`config.mk`:
```
export PLATFORM = ihp-sg13g2
export DESIGN_NAME = tinker_fetch_queue
export DESIGN_NICKNAME = d
export VERILOG_FILES = /design/src/rtl/tinker_fetch_queue.sv
export SDC_FILE = /design/constraint.sdc
export NUM_CORES = 2
export LEC_CHECK = 0
export BUFFER_PORTS_ARGS = -buffer_cell sg13g2_buf_4
export CORE_ASPECT_RATIO = 0.6
export CORE_MARGIN = 25
export CORE_UTILIZATION = 40
export DETAILED_ROUTE_END_ITERATION = 12
export GPL_ROUTABILITY_DRIVEN = 0
export GPL_TIMING_DRIVEN = 1
export PLACE_DENSITY = 0.67
export SLEW_MARGIN = 20
export SYNTH_ARGS = -nofsm -noshare
export SYNTH_HDL_FRONTEND = slang
export SYNTH_SLANG_ARGS = --single-unit
export TNS_END_PERCENT = 50
```
`constraint.sdc`:
```
create_clock -name clk -period 21.6 [get_ports clk]
set_clock_uncertainty 0.05 [all_clocks]
set_input_delay 4.32 -clock clk [delete_from_list [all_inputs] [get_ports clk]]
set_output_delay 4.32 -clock clk [all_outputs]
set_load 0.03 [all_outputs]
```
`src/rtl/tinker_fetch_queue.sv`:
```
// Fetch front end for the 2-wide Tinker core: owns the fetch PC, reads two words per
// cycle from memory and buffers {instruction, PC} pairs for the decode stage.
module tinker_fetch_queue #(
  parameter int          DEPTH    = 8,
  parameter logic [63:0] RESET_PC = 64'h2000
) (
  input  logic                     clk,
  input  logic                     reset,
  output logic [63:0]              mem_pc,
  input  logic [31:0]              mem_instr0,
  input  logic [31:0]              mem_instr1,
  input  logic                     redirect,
  input  logic [63:0]              redirect_pc,
  input  logic                     halt_fetch,
  input  logic [1:0]               deq_count,
  output logic                     out_valid0,
  output logic [31:0]              out_instr0,
  output logic [63:0]              out_pc0,
  output logic                     out_valid1,
  output logic [31:0]              out_instr1,
  output logic [63:0]              out_pc1,
  output logic [$clog2(DEPTH):0]   count
);

  localparam int AW = $clog2(DEPTH);
  localparam int CW = AW + 1;

  logic [63:0]   fetch_pc_q, fetch_pc_d;
  logic [AW-1:0] rd_ptr_q, rd_ptr_d;
  logic [AW-1:0] wr_ptr_q, wr_ptr_d;
  logic [CW-1:0] count_q, count_d;
  logic [31:0]   instr_q [DEPTH];
  logic [63:0]   pc_q    [DEPTH];

  logic [1:0]    deq_req, deq_eff, enq_n;
  logic          fetch_odd;
  logic          wr_en0, wr_en1;
  logic [31:0]   wr_instr0;
  logic [63:0]   wr_pc1;
  logic [AW-1:0] wr_idx1, rd_idx1;

  assign wr_idx1 = wr_ptr_q + AW'(1);
  assign rd_idx1 = rd_ptr_q + AW'(1);
  assign fetch_odd = fetch_pc_q[2];

  // NOTE: every signal written here gets a default first so no path leaves a latch.
  always_comb begin
    deq_req    = (deq_count == 2'd3) ? 2'd2 : deq_count;
    deq_eff    = (CW'(deq_req) > count_q) ? count_q[1:0] : deq_req;
    enq_n      = 2'd0;
    fetch_pc_d = fetch_pc_q;
    wr_instr0  = fetch_odd ? mem_instr1 : mem_instr0;
    wr_pc1     = fetch_pc_q + 64'd4;

    // Space is judged on the occupancy before this cycle's dequeue.
    if (!halt_fetch) begin
      if (!fetch_odd && count_q <= CW'(DEPTH - 2)) begin
        enq_n      = 2'd2;
        fetch_pc_d = fetch_pc_q + 64'd8;
      end else if (fetch_odd && count_q <= CW'(DEPTH - 1)) begin
        enq_n      = 2'd1;
        fetch_pc_d = {fetch_pc_q[63:3] + 61'd1, 3'b000};
      end
    end

    rd_ptr_d = rd_ptr_q + AW'(deq_eff);
    wr_ptr_d = wr_ptr_q + AW'(enq_n);
    count_d  = count_q - CW'(deq_eff) + CW'(enq_n);
    wr_en0   = (enq_n != 2'd0);
    wr_en1   = (enq_n == 2'd2);

    if (redirect) begin
      rd_ptr_d   = '0;
      wr_ptr_d   = '0;
      count_d    = '0;
      fetch_pc_d = {redirect_pc[63:2], 2'b00};
      wr_en0     = 1'b0;
      wr_en1     = 1'b0;
    end
  end

  always_ff @(posedge clk or posedge reset) begin
    if (reset) begin
      fetch_pc_q <= RESET_PC;
      rd_ptr_q   <= '0;
      wr_ptr_q   <= '0;
      count_q    <= '0;
    end else begin
      fetch_pc_q <= fetch_pc_d;
      rd_ptr_q   <= rd_ptr_d;
      wr_ptr_q   <= wr_ptr_d;
      count_q    <= count_d;
    end
  end

  // NOTE: storage is reset on purpose so the head fields read as zero right after reset.
  always_ff @(posedge clk or posedge reset) begin
    if (reset) begin
      for (int i = 0; i < DEPTH; i++) begin
        instr_q[i] <= '0;
        pc_q[i]    <= '0;
      end
    end else begin
      for (int i = 0; i < DEPTH; i++) begin
        if (wr_en0 && wr_ptr_q == AW'(i)) begin
          instr_q[i] <= wr_instr0;
          pc_q[i]    <= fetch_pc_q;
        end else if (wr_en1 && wr_idx1 == AW'(i)) begin
          instr_q[i] <= mem_instr1;
          pc_q[i]    <= wr_pc1;
        end
      end
    end
  end

  assign mem_pc     = {fetch_pc_q[63:3], 3'b000};
  assign count      = count_q;
  assign out_valid0 = (count_q >= CW'(1));
  assign out_valid1 = (count_q >= CW'(2));
  assign out_instr0 = instr_q[rd_ptr_q];
  assign out_pc0    = pc_q[rd_ptr_q];
  assign out_instr1 = instr_q[rd_idx1];
  assign out_pc1    = pc_q[rd_idx1];

endmodule

```
==> impl_metrics.tcl <==
set metrics [dict create \
    wl_per_cell_um 43.4 \
    dpl.hpwl_um 153000 \
    fmax_mhz 127 \
    vias_per_cell 7.17 \
    crit_fanout 8 \
    p_clk_share_pct 19.0 \
    reg2reg_slack_ns 17.77 \
    vias 32600 \
    period_minus_slack_ns 7.88 \
    drv_cap 0 \
    grt_pass1_wl_um 287000 \
    crit_path_end_kind "output port" \
    nWellTaps 0 \
    status "finished with violations" \
    detail-route-antenna-nets 0 \
    ys_top_cells_by_area "dfrbpq_1 (48%), mux2_1 (20%), mux4_1 (8.5%)" \
    rsz0062_at_grt "false" \
    path_common_cell "buf_1" \
    dp_cells 4420 \
    combPwrFrac_pct 37.5 \
    setup_viol 0 \
    tritoncts "built" \
    ys_types 38 \
    tightest_slew_ns 0.920 \
    netlist_area_um2 83800 \
    initialDrtViolationCount 1815 \
    fp.dieArea_um2 259000 \
    antenna_cells 0 \
    core_um2 208000 \
    grt_max_degree 17 \
    first_global_vias 35200 \
    syn_inst 3992 \
    p_switching_uw 1990 \
    fp.dieW_um 641 \
    max_stage_delay_ns 0.33 \
    postCtsSetupRepairBufs 0 \
    worstPathRequired_ns 17.23 \
    clkTransAtPathRegs_ns 0.03 \
    num_io_pins 396 \
    drive_gt1_share_pct 11.8 \
    cts-buffers-inserted 120 \
    path_cells "buf_1 > buf_1 > buf_1 > buf_1 > buf_1 > buf_1 > buf_1 > buf_1 > buf_1 > mux2_1 > mux4_1 > buf_4" \
    stdcell_count 4549 \
    port_buffers 386 \
    violations "fanout limit" \
    syn2layout_area_growth_pct 11.7 \
    slowest_stage "dfrbpq_1" \
    p_seq_share_pct 43.5 \
    yosysTopAreaCell "dfrbpq_1" \
    ir_drop_uv 1870 \
    ys_seq_elements 824 \
    slew_headroom_pct 63.3 \
    nNetsFinal 4676 \
    synthDominantCellAreaShare_pct 48.2 \
    wl_um 197000 \
    final-max-slew-violation-count 0 \
    switching_share_pct 28.1 \
    cts.repair.resized 0 \
    fp-row-count 93 \
    ctsHoldBuffers 0 \
    power-per-cell-area_nw_per_um2 75.7 \
    final.setup.tns_ns 0 \
    cts_max_level 4 \
    power.leakage_uw 7.84 \
    clock_path_buffers 3 \
    min_period_over_period_pct 36.5 \
    grt_use_total_pct 9.49 \
    intPower_uw 5090 \
    crit_type "register to output port" \
    grt_antenna_before_repair 1 \
    yosysWarnings 1 \
    hold_viol 0 \
    cp-start-kind "register" \
    arrival_ns 3.51 \
    die_h_um 405 \
    ys.flop_type "dfrbpq_1" \
    drt_pass1_iterations 5 \
    cts_root_buffer "buf_16" \
    grt_overflow 0 \
    clock_sinks 824 \
    start_util_pct 40.4 \
    drv_fanout 1 \
    drcViolationCount 0 \
    hold_path.class "register to register" \
    clock_latency_ns 0.39 \
    synth_seq_area_share_pct 48.2 \
    syn_avg_cell_area_um2 21.0 \
]
==> final timing paths <==
check,start,end,depth (start not counted)
setup / recovery,rd_ptr_q[1],out_pc1[62],12
hold / removal,pc_q[282],pc_q[282],2
setup reg to reg,count[2],pc_q[504],12
hold reg to reg,pc_q[282],pc_q[282],2
max in group asynchronous,reset,fetch_pc_q[58],12
min in group asynchronous,reset,pc_q[344],2
==> routing by layer <==
layer	track usage [%]	wire length (µm)	vias to the layer above
Metal4	0.0646	3830	22
Metal1	-	-	16100
Metal5	0	154	-
Metal2	19.7	89800	15900
Metal3	18.3	104000	582
==> worst max-delay path: cells and delay by family, from the launching register on <==
family   cells  cell delay, ns
buf+inv     10            2.38
flops        1            0.33
mux          2            0.42
==> placed cells by master, fill, tap and decap left out, drive strengths merged, types with 3 or more instances in the layout <==
| cell | Yosys | routed |
|---|---|---|
| a22oi | 267 | 267 |
| nand4 | 28 | 28 |
| nor4 | 13 | 13 |
| or3 | 3 | 3 |
| or2 | 5 | 5 |
| mux2 | 925 | 925 |
| o21ai | 181 | 181 |
| tielo | 1 | 7 |
| nor2 | 59 | 59 |
| xor2 | 42 | 42 |
| nand2 | 604 | 604 |
| and3 | 7 | 7 |
| mux4 | 188 | 188 |
| xnor2 | 36 | 36 |
| or4 | 3 | 3 |
| inv | 67 | 67 |
| nand3 | 30 | 30 |
| dfrbpq | 824 | 824 |
| and4 | 9 | 9 |
| and2 | 18 | 18 |
| a21o | 9 | 9 |
| a21oi | 40 | 40 |
| buf | 558 | 1109 |
| nor2b | 18 | 18 |
| a221oi | 25 | 25 |
| nor3 | 30 | 30 |
==> Yosys cell counts, types with 6 or more instances <==
cell and instances:
a21o_1 9, a21oi_1 39, a221oi_1 25, a22oi_1 267
and2_1 18, and3_1 6, and4_1 9, buf_1 333
buf_2 78, buf_4 71, buf_8 75, dfrbpq_1 824
inv_1 66, mux2_1 925, mux4_1 188, nand2_1 604
nand3_1 30, nand4_1 28, nor2_1 54, nor2b_1 17
nor3_1 24, nor3_2 6, nor4_1 6, nor4_2 7
o21ai_1 181, xnor2_1 36, xor2_1 42
==> flip-flops by register name, summed over array words and instances (netlist names) <==
register and flops:
fetch_pc_q 62, count 4, wr_ptr_q 3, instr_q 256
pc_q 496, rd_ptr_q 3
==> per-stage QoR <==
stage | area, µm² | util, % | setup WS (ns) | power (µW) | hold slack [ns]
detailed placement | 87800 | 42.3 | 14.01 | 5770 | 0.226
finish | 93700 | 45.1 | 13.72 | 7090 | 0.234
CTS | 93700 | 45.1 | 13.44 | 7110 | 0.234
global placement | 87800 | 42.3 | 14.01 | 5730 | 0.221
global route | 93700 | 45.1 | 13.22 | 7360 | 0.247
floorplan | 83900 | - | 3.22 | 4960 | 0.212
==> kinds of logic (layout without fill, tap and decap cells) <==
| family | Yosys count | count (layout) | share of synthesized area, % |
|---|---|---|---|
| simple gates | 829 | 829 | 7.92 |
| flops | 824 | 824 | 48.2 |
| buf+inv | 625 | 1176 | 7.56 |
| other cells | 1 | 7 | 0.00866 |
| compound gates | 522 | 522 | 6.42 |
| xor+xnor | 78 | 78 | 1.35 |
| mux | 1113 | 1113 | 28.6 |
==> final cells by class <==
| cell class | count | area (µm²) |
|---|---|---|
| Multi-Input combinational cell | 2542 | 37100 |
| Sequential cell | 824 | 40400 |
| Clock buffer | 129 | 5850 |
| Inverter | 67 | 367 |
| Tie cell | 7 | 50.8 |
| Timing Repair Buffer | 980 | 9910 |
| Fill cell | 11500 | 114000 |
==> power groups by stage <==
stage / sequential (µW) / clock, µW / combinational [µW]
6_report: 3080 / 1350 / 2660
5_1_grt: 3130 / 1400 / 2840
4_1_cts: 3080 / 1340 / 2690
3_5_place_dp: 3090 / 0 / 2680
3_3_place_gp: 3080 / 0 / 2650
2_1_floorplan: 3120 / 0 / 1840
Power figures use the tool's default switching activity.
